===== src/rtl/load_scoreboard_hazard_unit_if.sv =====
// ID/EX hazard bundle between pipeline control and the load scoreboard.
// HAZARD_STALL_STATS_EN adds the stall statistics counters.
interface load_scoreboard_hazard_unit_if #(
    parameter int REG_W = 5
);
    logic [REG_W-1:0] rs;
    logic [REG_W-1:0] rt;
    logic [REG_W-1:0] rd;
    logic [1:0]       op1_selector;
    logic [1:0]       op2_selector;
    logic [1:0]       how_many_ops;
    logic             id_is_load;
    logic             ex_load_valid;
    logic [REG_W-1:0] ex_load_dst;
    logic             mem_ready;
    logic             PC_write;
    logic             IF_ID_write;
    logic             flush;
    logic             valid;
    logic [1:0]       load_useA;
    logic [1:0]       load_useB;
    logic             sb_full;
`ifdef HAZARD_STALL_STATS_EN
    logic [31:0]      stall_cycles;
    logic [31:0]      struct_stall_cycles;

    modport master (
        output rs, rt, rd,
        output op1_selector, op2_selector, how_many_ops,
        output id_is_load, ex_load_valid, ex_load_dst, mem_ready,
        input  PC_write, IF_ID_write, flush, valid,
        input  load_useA, load_useB, sb_full,
        input  stall_cycles, struct_stall_cycles
    );

    modport slave (
        input  rs, rt, rd,
        input  op1_selector, op2_selector, how_many_ops,
        input  id_is_load, ex_load_valid, ex_load_dst, mem_ready,
        output PC_write, IF_ID_write, flush, valid,
        output load_useA, load_useB, sb_full,
        output stall_cycles, struct_stall_cycles
    );
`else
    modport master (
        output rs, rt, rd,
        output op1_selector, op2_selector, how_many_ops,
        output id_is_load, ex_load_valid, ex_load_dst, mem_ready,
        input  PC_write, IF_ID_write, flush, valid,
        input  load_useA, load_useB, sb_full
    );

    modport slave (
        input  rs, rt, rd,
        input  op1_selector, op2_selector, how_many_ops,
        input  id_is_load, ex_load_valid, ex_load_dst, mem_ready,
        output PC_write, IF_ID_write, flush, valid,
        output load_useA, load_useB, sb_full
    );
`endif
endinterface


===== src/rtl/load_scoreboard_hazard_unit.sv =====
// Multi-entry load scoreboard: load-use stall, bubble and forward selects.
// HAZARD_STALL_STATS_EN adds saturating stall_cycles/struct_stall_cycles.
module load_scoreboard_hazard_unit #(
    parameter int REG_W    = 5,
    parameter int DEPTH    = 4,
    parameter int LOAD_LAT = 2,
    parameter int CNT_W    = 3
) (
    input  logic clk,
    input  logic rst,
    load_scoreboard_hazard_unit_if.slave hz
);
    localparam int IDX_W = (DEPTH > 1) ? $clog2(DEPTH) : 1;

    typedef struct packed {
        logic             v;
        logic [REG_W-1:0] dst;
        logic [CNT_W-1:0] cnt;
    } entry_t;

    entry_t sb_q [DEPTH];

    logic [DEPTH-1:0] v_vec;
    logic [DEPTH-1:0] done;
    logic [DEPTH-1:0] pend;

    always_comb begin
        for (int i = 0; i < DEPTH; i++) begin
            v_vec[i] = sb_q[i].v;
            done[i]  = sb_q[i].v && (sb_q[i].cnt == CNT_W'(1))
                       && hz.mem_ready;
            pend[i]  = sb_q[i].v && !done[i];
        end
    end

    logic [REG_W-1:0] op1_r;
    logic [REG_W-1:0] op2_r;
    logic             op1_on;
    logic             op2_on;
    logic             chk1;
    logic             chk2;

    assign chk1 = (hz.how_many_ops == 2'b01) || (hz.how_many_ops == 2'b10);
    assign chk2 = (hz.how_many_ops == 2'b10);

    always_comb begin
        op1_r = '0;
        unique case (1'b1)
            hz.op1_selector == 2'b00: op1_r = hz.rs;
            hz.op1_selector == 2'b01: op1_r = hz.rt;
            hz.op1_selector == 2'b10: op1_r = hz.rd;
            default:                  op1_r = '0;
        endcase
        op2_r = '0;
        unique case (1'b1)
            hz.op2_selector == 2'b00: op2_r = hz.rs;
            hz.op2_selector == 2'b01: op2_r = hz.rt;
            hz.op2_selector == 2'b10: op2_r = hz.rd;
            default:                  op2_r = '0;
        endcase
    end

    // Selector 11 decodes to r0, which never matches, so it drops out here.
    assign op1_on = chk1 && (op1_r != '0);
    assign op2_on = chk2 && (op2_r != '0);

    logic p1, d1, p2, d2;

    always_comb begin
        p1 = 1'b0;
        d1 = 1'b0;
        p2 = 1'b0;
        d2 = 1'b0;
        for (int i = 0; i < DEPTH; i++) begin
            if (sb_q[i].dst == op1_r) begin
                p1 = p1 | pend[i];
                d1 = d1 | done[i];
            end
            if (sb_q[i].dst == op2_r) begin
                p2 = p2 | pend[i];
                d2 = d2 | done[i];
            end
        end
    end

    logic op_stall;
    logic struct_stall;
    logic stall;

    assign op_stall     = (op1_on && p1) || (op2_on && p2);
    assign struct_stall = hz.id_is_load && hz.sb_full;
    assign stall        = op_stall || struct_stall;

    assign hz.sb_full     = &v_vec;
    assign hz.PC_write    = !stall;
    assign hz.IF_ID_write = !stall;
    assign hz.flush       = stall;
    assign hz.valid       = !stall;
    assign hz.load_useA   = (!stall && op1_on && d1) ? 2'b10 : 2'b00;
    assign hz.load_useB   = (!stall && op2_on && d2) ? 2'b10 : 2'b00;

    // Free slot is chosen from start-of-cycle state: a slot retiring now
    // stays unavailable until the next cycle.
    logic             alloc_hit;
    logic [IDX_W-1:0] alloc_idx;
    logic             alloc;

    always_comb begin
        alloc_hit = 1'b0;
        alloc_idx = '0;
        for (int i = DEPTH - 1; i >= 0; i--) begin
            if (!sb_q[i].v) begin
                alloc_hit = 1'b1;
                alloc_idx = IDX_W'(i);
            end
        end
    end

    assign alloc = hz.ex_load_valid && (hz.ex_load_dst != '0) && alloc_hit;

    always_ff @(posedge clk) begin
        if (rst) begin
            for (int i = 0; i < DEPTH; i++) begin
                sb_q[i] <= '0;
            end
        end else begin
            for (int i = 0; i < DEPTH; i++) begin
                if (sb_q[i].v && hz.mem_ready) begin
                    sb_q[i].cnt <= sb_q[i].cnt - CNT_W'(1);
                    if (done[i]) begin
                        sb_q[i].v <= 1'b0;
                    end
                end
                if (alloc && (alloc_idx == IDX_W'(i))) begin
                    sb_q[i].v   <= 1'b1;
                    sb_q[i].dst <= hz.ex_load_dst;
                    sb_q[i].cnt <= CNT_W'(LOAD_LAT);
                end
            end
        end
    end

`ifdef HAZARD_STALL_STATS_EN
    logic [31:0] stall_q;
    logic [31:0] sstall_q;

    always_ff @(posedge clk) begin
        if (rst) begin
            stall_q  <= '0;
            sstall_q <= '0;
        end else begin
            if (stall && (stall_q != 32'hFFFF_FFFF)) begin
                stall_q <= stall_q + 32'd1;
            end
            if (struct_stall && !op_stall
                && (sstall_q != 32'hFFFF_FFFF)) begin
                sstall_q <= sstall_q + 32'd1;
            end
        end
    end

    assign hz.stall_cycles        = stall_q;
    assign hz.struct_stall_cycles = sstall_q;
`endif

endmodule

===== src/flat_wrapper.sv =====
// flat-port wrapper written by rule: the top's interface ports become plain ports
module load_scoreboard_hazard_unit_flat 
#(
    parameter int REG_W    = 5,
    parameter int DEPTH    = 4,
    parameter int LOAD_LAT = 2,
    parameter int CNT_W    = 3
)
  (clk, rst, hz_rs, hz_rt, hz_rd, hz_op1_selector, hz_op2_selector, hz_how_many_ops, hz_id_is_load, hz_ex_load_valid, hz_ex_load_dst, hz_mem_ready, hz_PC_write, hz_IF_ID_write, hz_flush, hz_valid, hz_load_useA, hz_load_useB, hz_sb_full);
  load_scoreboard_hazard_unit_if #(.REG_W(REG_W)) hz_i ();
  input  logic clk;
  input  logic rst;
  input wire logic [$bits(hz_i.rs)-1:0] hz_rs;
  input wire logic [$bits(hz_i.rt)-1:0] hz_rt;
  input wire logic [$bits(hz_i.rd)-1:0] hz_rd;
  input wire logic [$bits(hz_i.op1_selector)-1:0] hz_op1_selector;
  input wire logic [$bits(hz_i.op2_selector)-1:0] hz_op2_selector;
  input wire logic [$bits(hz_i.how_many_ops)-1:0] hz_how_many_ops;
  input wire logic [$bits(hz_i.id_is_load)-1:0] hz_id_is_load;
  input wire logic [$bits(hz_i.ex_load_valid)-1:0] hz_ex_load_valid;
  input wire logic [$bits(hz_i.ex_load_dst)-1:0] hz_ex_load_dst;
  input wire logic [$bits(hz_i.mem_ready)-1:0] hz_mem_ready;
  output wire logic [$bits(hz_i.PC_write)-1:0] hz_PC_write;
  output wire logic [$bits(hz_i.IF_ID_write)-1:0] hz_IF_ID_write;
  output wire logic [$bits(hz_i.flush)-1:0] hz_flush;
  output wire logic [$bits(hz_i.valid)-1:0] hz_valid;
  output wire logic [$bits(hz_i.load_useA)-1:0] hz_load_useA;
  output wire logic [$bits(hz_i.load_useB)-1:0] hz_load_useB;
  output wire logic [$bits(hz_i.sb_full)-1:0] hz_sb_full;
  assign hz_i.rs = hz_rs;
  assign hz_i.rt = hz_rt;
  assign hz_i.rd = hz_rd;
  assign hz_i.op1_selector = hz_op1_selector;
  assign hz_i.op2_selector = hz_op2_selector;
  assign hz_i.how_many_ops = hz_how_many_ops;
  assign hz_i.id_is_load = hz_id_is_load;
  assign hz_i.ex_load_valid = hz_ex_load_valid;
  assign hz_i.ex_load_dst = hz_ex_load_dst;
  assign hz_i.mem_ready = hz_mem_ready;
  assign hz_PC_write = hz_i.PC_write;
  assign hz_IF_ID_write = hz_i.IF_ID_write;
  assign hz_flush = hz_i.flush;
  assign hz_valid = hz_i.valid;
  assign hz_load_useA = hz_i.load_useA;
  assign hz_load_useB = hz_i.load_useB;
  assign hz_sb_full = hz_i.sb_full;
  load_scoreboard_hazard_unit #(.REG_W(REG_W), .DEPTH(DEPTH), .LOAD_LAT(LOAD_LAT), .CNT_W(CNT_W)) u_core (.clk(clk), .rst(rst), .hz(hz_i));
endmodule

===== config.mk =====
export PLATFORM = asap7
export DESIGN_NAME = load_scoreboard_hazard_unit_flat
export DESIGN_NICKNAME = d
export VERILOG_FILES = /design/src/rtl/load_scoreboard_hazard_unit_if.sv /design/src/rtl/load_scoreboard_hazard_unit.sv /design/src/flat_wrapper.sv
export SDC_FILE = /design/constraint.sdc
export NUM_CORES = 1
export LEC_CHECK = 0
export BUFFER_PORTS_ARGS = -buffer_cell BUFx2_ASAP7_75t_R
export CORE_ASPECT_RATIO = 2
export CORE_MARGIN = 2
export CORE_UTILIZATION = 53
export CORNER = TC
export DETAILED_ROUTE_END_ITERATION = 16
export GPL_ROUTABILITY_DRIVEN = 0
export PLACE_DENSITY = 0.78
export SLEW_MARGIN = 20
export SYNTH_ARGS = -nofsm -noshare
export SYNTH_HDL_FRONTEND = slang
export SYNTH_SLANG_ARGS = --single-unit

===== constraint.sdc =====
# times in ps, capacitances in fF
create_clock -name clk -period 790 [get_ports clk]
set_clock_uncertainty 10 [all_clocks]
set_input_delay 237 -clock clk [delete_from_list [all_inputs] [get_ports clk]]
set_output_delay 237 -clock clk [all_outputs]
set_load 2 [all_outputs]

==> results_dict.tcl, run 1 <==
set metrics [dict create \
    ff2ff_setup_slack_ps 448 \
    wl_per_cell_um 2.239 \
    hold_start "u_core.sb_q[1][2]" \
    routed_via_density 7.485 \
    synth_seq_cells 36 \
    cp_cell_sequence "BUFx3 > BUFx6f > BUFx6f > OA21x2 > AO21x2 > XOR2x2 > AOI221x1 > NAND3x1 > AND4x1 > AND4x2 > BUFx6f" \
    dr_wl_m3_um 700 \
    min_to "u_core.sb_q[1][2]" \
    finalHoldViolCount 0 \
    synth_top_flop_cell "DFFHQNx1" \
    numPortBuffers 37 \
    cts.sinks 36 \
    power_uw 160.4 \
    min_period_ps 786.3 \
    crit_buf_inv 4 \
    cpPeakStageDelay_ps 42 \
    fp.dieW_um 10.89 \
    yosys.area.top_type "DFFHQNx1" \
    cts_inserted_buffers 5 \
    slew_headroom_pct 52.88 \
    worstMarginPinSlew_ps 150.8 \
    cts-hold-fix-buffers 0 \
    nNetsFinal 483 \
    largest_reg_flops 36 \
    synthArstFlopShare_pct 0 \
    p_sw_uw 52.39 \
    syn_to_final_growth_pct 13.89 \
    max_freq_mhz 1272 \
    dp_slack_ps -13.29 \
    dp_hpwl_um 985.3 \
    fill_cells 516 \
    internal_power_uw 108.0 \
    min_path_type "flop to flop" \
    finalSetupViolations 0 \
    grt.total_usage_pct 7.507 \
    yosysWarningCount 1 \
    path_clk_slew_ps 21 \
    critical-path-top-delay-family "simple AND/OR/NAND/NOR gates" \
    antenna_cells 0 \
    vias 4139 \
    fp-row-count 50 \
    synth.distinct_cells 38 \
    whs_path_depth 2 \
    peakVddDrop_v 0.0009363 \
    arrival_ps 539 \
    dp.cells 532 \
    grt_pass1_vias 3849 \
    firstDrtPassIters 4 \
    grt_pass1_wl_um 1910 \
    cts_buffer_depth 2 \
    final_cell_area_um2 57.37 \
    worst_slack_ps 3.686 \
    clk_latency_ps 55 \
    synth_top_area_share_pct 20.84 \
    avgSynthCellArea_um2 0.1208 \
    layout.cells.non_filler 553 \
    wl_m2_um 367 \
    num_io_pins 40 \
    start_util_pct 54.84 \
    r2r_start "u_core.sb_q[1][8]" \
    clkPwrFrac_pct 22.8 \
    yosysMostFrequentCell "DFFHQNx1" \
    place_area_um2 54.57 \
    coreArea_um2 91.85 \
    post-route-period-util_pct 99.53 \
    outcome "finished clean" \
    grt_max_degree 29 \
    htree_num_levels 2 \
    die_h_um 17.79 \
    synth_commonest_cells "DFFHQNx1, BUFx2, OA21x2" \
    drv_slew 0 \
    syn_inst 417 \
    startpoint_type "input port" \
    timing.rr.end "u_core.sb_q[3][2]" \
    yosysSeqAreaShare_pct 20.84 \
    reg.largest.list "u_core.sb_q x36" \
    final_antenna_net_count 0 \
    swShare_pct 32.66 \
    dieArea_um2 193.7 \
    critPathSlowestCell "AND4x1" \
    rsz0062_at_grt "false" \
    worst-setup-path-type "input port to primary output" \
    worst-path-max-fanout 9 \
    cp-end-kind "primary output" \
    reg2reg_depth 7 \
    drcViolationCount 0 \
    drt_wl_total_um 1238 \
    m4_wirelength_um 98 \
    p_leak_nw 49.07 \
    combPwrFrac_pct 37.0 \
    drive_gt1_share_pct 42.16 \
    crit_path_frequent_cell "BUFx6f" \
    grt_overflow 0 \
    maxCapViolCount 0 \
    regMostFlops "u_core.sb_q" \
    seqPwrFrac_pct 40.2 \
    clockRootBuffer "BUFx4" \
    crit_required_ps 543 \
    netlist_area_um2 50.37 \
    drt-initial-drc-count 108 \
    final_util_pct 62.46 \
    synth_area_leaders "DFFHQNx1, OAI21x1, AOI221x1" \
    power_density_nw_per_um2 2796 \
    cts_tree "done" \
]
[power groups by stage]
stage / registers [mW] / logic [mW] / clock network [mW]
finish: 0.0645 / 0.0594 / 0.0366
global route: 0.0648 / 0.0616 / 0.0389
CTS: 0.0644 / 0.0575 / 0.0372
detailed placement: 0.0667 / 0.0556 / 0
global placement: 0.0665 / 0.0549 / 0
floorplan: 0.0639 / 0.0492 / 0
[tightest hold or removal path, delay by kind of cell (launching register included)]
family | cells | cell delay (ps)
flops | 1 | 57
compound gates | 2 | 34
[stage by stage]
stage,hold slack [ps],setup TNS (ps)
2_1_floorplan,63.21,0
3_3_place_gp,65.05,-16.98
3_5_place_dp,66.46,-27.53
4_1_cts,66.07,0
5_1_grt,67.47,0
6_report,66.16,0
[cell type report]
| cell class | count | area (um^2) | area share (%) |
|---|---|---|---|
| Timing Repair Buffer | 63 | 5.657 | 9.860 |
| Tap cell | 100 | 2.916 | 5.083 |
| Clock inverter | 1 | 0.07290 | 0.1271 |
| Timing Repair inverter | 1 | 0.05832 | 0.1017 |
| Inverter | 31 | 1.502 | 2.618 |
| Tie cell | 2 | 0.08748 | 0.1525 |
| Sequential cell | 36 | 10.50 | 18.30 |
| Multi-Input combinational cell | 312 | 35.79 | 62.39 |
| Clock buffer | 7 | 0.7873 | 1.372 |
[layout by cell type (no fill, tap or decap), types with 14 or more instances in the layout]
| cell type | count |
|---|---|
| AND2x2 | 24 |
| AO21x1 | 20 |
| AOI221x1 | 17 |
| XNOR2x2 | 18 |
| OR4x1 | 18 |
| OAI21x1 | 30 |
| OA21x2 | 34 |
| INVx1 | 28 |
| BUFx2 | 35 |
| BUFx3 | 20 |
| AND3x1 | 25 |
| OR3x1 | 14 |
| DFFHQNx1 | 36 |
[per-layer routing]
layer / share of wire (%) / vias to the layer above / GRT usage [%]
M7: 0.97 / - / 0.4678
M6: 0 / 4 / 0
M5: 4.7 / 4 / 3.276
M4: 7.9 / 46 / 1.746
M3: 57 / 265 / 17.89
M2: 30 / 2207 / 12.67
M1: - / 1613 / -
[logic make-up after synthesis]
logic type / Yosys count / share of synthesized area, %
AOI/OAI and AO/OA: 152 / 36.79
xor gates and xnor gates: 25 / 7.959
buffers and inverters: 73 / 9.436
DFF: 36 / 20.84
other: 1 / 0.08683
and+or+nand+nor: 130 / 24.89
[worst max-delay path by stage]
| stage | start | end | slack (ps) | depth (start not counted) |
|---|---|---|---|---|
| after global routing | hz_op1_selector[1] | hz_load_useA[1] | 0.02 | 11 |
| after CTS | hz_op2_selector[0] | hz_load_useB[1] | 4 | 10 |
| final | hz_op1_selector[1] | hz_load_useA[1] | 4 | 11 |
| after global placement | hz_op2_selector[1] | hz_load_useB[1] | -10 | 11 |
| after floorplan | hz_rt[0] | hz_PC_write | 29 | 9 |
| after detailed placement | hz_op2_selector[1] | hz_load_useB[1] | -13 | 10 |
[what timing repair did]
item | CTS | global route
setup endpoints to repair | 3 | 3
setup buffers | 2 | 5
gates cloned | 5 | 1
pin swaps | 3 | 10
resized for setup | 16 | 11
(Power assumes the default switching activity.)
==> run 2, diff against run 1 <==
--- a/config.mk
+++ b/config.mk
@@ -5,14 +5,14 @@
 export SDC_FILE = /design/constraint.sdc
 export NUM_CORES = 1
 export LEC_CHECK = 0
-export BUFFER_PORTS_ARGS = -buffer_cell BUFx2_ASAP7_75t_R
 export CORE_ASPECT_RATIO = 2
 export CORE_MARGIN = 2
 export CORE_UTILIZATION = 53
 export CORNER = TC
 export DETAILED_ROUTE_END_ITERATION = 16
+export DONT_BUFFER_PORTS = 1
 export GPL_ROUTABILITY_DRIVEN = 0
-export PLACE_DENSITY = 0.78
+export PLACE_DENSITY = 0.74
 export SLEW_MARGIN = 20
 export SYNTH_ARGS = -nofsm -noshare
 export SYNTH_HDL_FRONTEND = slang
==> run 2 against run 1 <==
Combinational power is 22% lower. Highest routed layer unchanged. Utilization is 6.7 points lower. Fmax is 2.2% higher.
==> results_dict.tcl, run 2 (synthesis gave the netlist of run 1 again) <==
set metrics [dict create \
    startpoint_type "input port" \
    critPathSlowestCell "AO22x1" \
    p_leak_nw 41.13 \
    crit_buf_inv 1 \
    wl_m2_um 333 \
    use_m3_pct 15.25 \
    worstMarginPinSlew_ps 149.4 \
    cts_setup_buffers 0 \
    final_util_pct 55.79 \
    wl_per_cell_um 2.291 \
    die_h_um 17.79 \
    gr-max-usage-layer "M3" \
    grt_pass1_wl_um 1727 \
    layout.cells.non_filler 488 \
    cts.sinks 36 \
    worst-setup-path-type "input port to primary output" \
    dr_wl_m3_um 606 \
    final_antenna_net_count 0 \
    worst_slack_ps 20.43 \
    grt_use_m2_pct 11.42 \
    drt-initial-drc-count 105 \
    largest_reg_flops 36 \
    holdWs_ps 65.65 \
    routed_via_density 7.846 \
    firstDrtPassIters 4 \
    rsz0062_at_grt "false" \
    maxCapViolCount 0 \
    grt.total_usage_pct 6.804 \
    cp_cell_sequence "INVx2 > AND2x4 > AO22x1 > XNOR2x2 > OR3x1 > AND4x1 > OA22x2 > OA211x2" \
    cts.repair.resized 0 \
    dieArea_um2 193.7 \
    critical-path-top-delay-family "compound AO/OA/AOI/OAI gates" \
    reg.largest.list "u_core.sb_q x36" \
    drt_wl_total_um 1118 \
    fill_cells 520 \
    slew_headroom_pct 53.32 \
    drcViolationCount 0 \
    crit_required_ps 543 \
    dp.cells 480 \
    max_freq_mhz 1299 \
    drive_gt1_share_pct 30.93 \
    num_io_pins 40 \
    cts-hold-fix-buffers 0 \
    m4_wirelength_um 111 \
    power_density_nw_per_um2 2873 \
    final_common_cell "DFFHQNx1" \
    dp_hpwl_um 906.8 \
    cts_tree "done" \
    dp_slack_ps 25.45 \
    place_area_um2 50.39 \
    arrival_ps 523 \
    post-route-period-util_pct 97.41 \
    min_path_type "flop to flop" \
    htree_num_levels 2 \
    peakVddDrop_v 0.0008195 \
    antenna_cells 0 \
    nNetsFinal 418 \
    numPortBuffers 0 \
    coreArea_um2 91.85 \
    clockRootBuffer "BUFx4" \
    cts_inserted_buffers 5 \
    finalHoldViolCount 0 \
    grt_overflow 0 \
    cts_buffer_depth 2 \
    fp-row-count 50 \
    grt_max_degree 34 \
    cp-end-kind "primary output" \
    finalSetupViolations 0 \
    start_util_pct 54.84 \
    vias 3829 \
    final_cell_mix "DFFHQNx1, OA21x2, OAI21x1" \
    worst-path-max-fanout 33 \
    final_cell_area_um2 51.25 \
    regMostFlops "u_core.sb_q" \
    path_clk_slew_ps 21 \
    drv_slew 0 \
    min_period_ps 769.6 \
    power_uw 147.2 \
    syn_to_final_growth_pct 1.736 \
    setup_tns_ps 0 \
    outcome "finished clean" \
    grt_pass1_vias 3537 \
    clk_latency_ps 56 \
    fp.dieW_um 10.89 \
    cpPeakStageDelay_ps 54 \
    grtUsagem4_pct 2.720 \
]
## run 2: changes by cell type in the layout (fill, tap and decap cells not counted), sizes merged
cell  delta
INV      -1
BUF     -59
AO21     -3
AND2     -2
## run 2: final timing paths
path                      startpoint                end  slack [ps]  cells after the start
setup / recovery  hz_op2_selector[1]    hz_load_useB[1]          20                      8
hold reg to reg    u_core.sb_q[3][2]  u_core.sb_q[3][2]          66                      2
setup reg to reg   u_core.sb_q[0][8]  u_core.sb_q[3][2]         442                      7
hold / removal     u_core.sb_q[3][2]  u_core.sb_q[3][2]          66                      2
## run 2: metal layers
layer  share of wire [%]  up-vias
M7                   1.3        -
M6                     0        4
M5                   4.7        4
M4                   9.9       41
M3                    54      210
M2                    30     2095
M1                     -     1475
## run 2: worst reg2reg max path: stages (launching register included)
cell      delay, ps
DFFHQNx1         70
OR4x1            35
AND3x1           31
NAND2x1          17
OR5x1           106
NAND2x1          37
AOI21x1          15
OA21x2           25
## run 2: area by class of cell
| class | count | area, um^2 | area share, % |
|---|---|---|---|
| Clock inverter | 1 | 0.07290 | 0.1422 |
| Sequential cell | 36 | 10.50 | 20.48 |
| Tap cell | 100 | 2.916 | 5.690 |
| Timing Repair Buffer | 4 | 0.4082 | 0.7966 |
| Multi-Input combinational cell | 307 | 35.08 | 68.45 |
| Tie cell | 2 | 0.08748 | 0.1707 |
| Clock buffer | 7 | 0.7873 | 1.536 |
| Inverter | 31 | 1.400 | 2.731 |
## run 2: where the power goes
part	switching, mW	internal, mW
clock network	0.0178	0.0185
registers	0.00581	0.0586
logic	0.0218	0.0247
total	0.0454	0.102
==> run 3, diff against run 2 <==
--- a/config.mk
+++ b/config.mk
@@ -13,6 +13,7 @@
 export DONT_BUFFER_PORTS = 1
 export GPL_ROUTABILITY_DRIVEN = 0
 export PLACE_DENSITY = 0.74
+export REMOVE_ABC_BUFFERS = 1
 export SLEW_MARGIN = 20
 export SYNTH_ARGS = -nofsm -noshare
 export SYNTH_HDL_FRONTEND = slang
==> run 3 against run 2 <==
Critical path depth is the same. Final area shrank 0.28%. Count of clock-buffer cells in the layout is the same. Wire length grew 0.81%. Power grew 0.14%. Sequential power is essentially flat. Worst setup slack lost 7.3 ps. Register-to-register slack is essentially flat. Global-route usage grew 0.097 points. First-iteration DRC count shrank 18%. Fmax shrank 0.94%. Via count shrank 1.3%. Highest routed layer unchanged.
==> results_dict.tcl, run 3 (synthesis gave the netlist of run 1 again) <==
set metrics [dict create \
    outcome "finished clean" \
    power_density_nw_per_um2 2885 \
    grt_pass1_wl_um 1759 \
    worst-path-max-fanout 33 \
    internal_power_uw 101.6 \
    cts_buffer_depth 2 \
    p_leak_nw 40.93 \
    power_uw 147.4 \
    min_path_type "flop to flop" \
    final_common_cell "DFFHQNx1" \
    p_sw_uw 45.81 \
    cts.sinks 36 \
    firstDrtPassIters 4 \
    min_period_ps 776.8 \
    drt-initial-drc-count 86 \
    die_h_um 17.79 \
    max_freq_mhz 1287 \
    drcViolationCount 0 \
    num_io_pins 40 \
    fp.dieW_um 10.89 \
    startpoint "hz_op2_selector[1]" \
    cts_setup_buffers 0 \
    clk_latency_ps 56 \
    htree_num_levels 2 \
    maxCapViolCount 0 \
    seqPwrFrac_pct 43.7 \
    cts_inserted_buffers 5 \
    nNetsFinal 417 \
    crit_required_ps 543 \
    r2r_start "u_core.sb_q[0][8]" \
    clockRootBuffer "BUFx4" \
    cts_tree "done" \
    regMostFlops "u_core.sb_q" \
    reg2reg_depth 7 \
    crit_path_end "hz_load_useB[1]" \
    peakVddDrop_v 0.0008252 \
    fp-row-count 50 \
    final_antenna_net_count 0 \
    reg.largest.list "u_core.sb_q x36" \
    ff2ff_setup_slack_ps 442 \
    dieArea_um2 193.7 \
    post-route-period-util_pct 98.33 \
    slew_headroom_pct 52.28 \
    largest_reg_flops 36 \
    drv_slew 0 \
    grt_overflow 0 \
    setup_tns_ps 0 \
    startpoint_type "input port" \
    grt.total_usage_pct 6.900 \
    vias 3781 \
    routed_via_density 7.764 \
    coreArea_um2 91.85 \
    clkPwrFrac_pct 24.9 \
    cts-hold-fix-buffers 0 \
    syn_to_final_growth_pct 1.447 \
    combPwrFrac_pct 31.4 \
    drt_wl_total_um 1127 \
    timing.rr.end "u_core.sb_q[3][2]" \
    cp-end-kind "primary output" \
    antenna_cells 0 \
    wl_per_cell_um 2.314 \
    worst-setup-path-type "input port to primary output" \
    rsz0062_at_grt "false" \
    swShare_pct 31.08 \
    finalHoldViolCount 0 \
    path_clk_slew_ps 21 \
    dp_hpwl_um 918.8 \
    arrival_ps 530 \
    start_util_pct 54.84 \
    cts.repair.resized 0 \
    finalSetupViolations 0 \
    numPortBuffers 0 \
    worstMarginPinSlew_ps 152.7 \
    final_cell_mix "DFFHQNx1, OA21x2, OAI21x1" \
    drive_gt1_share_pct 30.75 \
    final_util_pct 55.63 \
    grt_pass1_vias 3594 \
    grt_max_degree 34 \
]
## run 3: changes by cell type in the layout (fill, tap and decap cells not counted), sizes merged
cell / previous run / this run
BUF: 11 / 10
## run 3: per-stage QoR
| stage | cells | area, um^2 | worst slack (ps) | hold WS [ps] |
|---|---|---|---|---|
| finish | 487 | 51.10 | 13.17 | 66.71 |
| global route | 487 | 51.10 | 8.127 | 68.88 |
| CTS | 487 | 51.10 | 20.44 | 66.97 |
| detailed placement | 479 | 50.24 | 21.34 | 66.56 |
| global placement | 479 | 50.24 | 23.71 | 65.31 |
| floorplan | 376 | 47.06 | 31.92 | 63.21 |
## run 3: power by group through the flow
stage / Clock (mW) / Sequential [mW] / Combinational [mW]
CTS: 0.0372 / 0.0643 / 0.0459
floorplan: 0 / 0.0655 / 0.0413
global route: 0.0390 / 0.0647 / 0.0480
detailed placement: 0 / 0.0666 / 0.0459
finish: 0.0367 / 0.0644 / 0.0463
global placement: 0 / 0.0664 / 0.0453
## run 3: cell type report
class	count	area, um^2
multi-input cells	307	35.08
repair buffers	3	0.2624
fillers	543	40.75
clock inverters	1	0.07290
flip-flops and latches	36	10.50
well taps	100	2.916
inverters	31	1.400
tie cells	2	0.08748
clock buffers	7	0.7873
## run 3: worst min-delay path by stage
stage                                  from                 to  slack, ps  depth (start not counted)
final                     u_core.sb_q[0][2]  u_core.sb_q[0][2]         67                          2
after global routing      u_core.sb_q[1][2]  u_core.sb_q[1][2]         69                          2
after CTS                 u_core.sb_q[0][2]  u_core.sb_q[0][2]         67                          2
after detailed placement  u_core.sb_q[2][2]  u_core.sb_q[2][2]         67                          2
after global placement    u_core.sb_q[3][2]  u_core.sb_q[3][2]         65                          2
after floorplan           u_core.sb_q[0][2]  u_core.sb_q[0][2]         63                          2
## run 3: routing by layer
metal	track usage [%]	wire (um)	vias to the layer above
M7	0.5263	9	-
M6	0	0	2
M1	-	-	1473
M5	2.349	41	2
M3	16.82	652	197
M4	2.335	95	35
M2	11.07	328	2072
## run 3: worst max-delay path, stage by stage
cell     delay, ps
INVx2           14
AND2x4          44
AO22x1          56
XNOR2x2         43
OR3x1           29
AND4x1          18
OA22x2          31
OA211x2         44
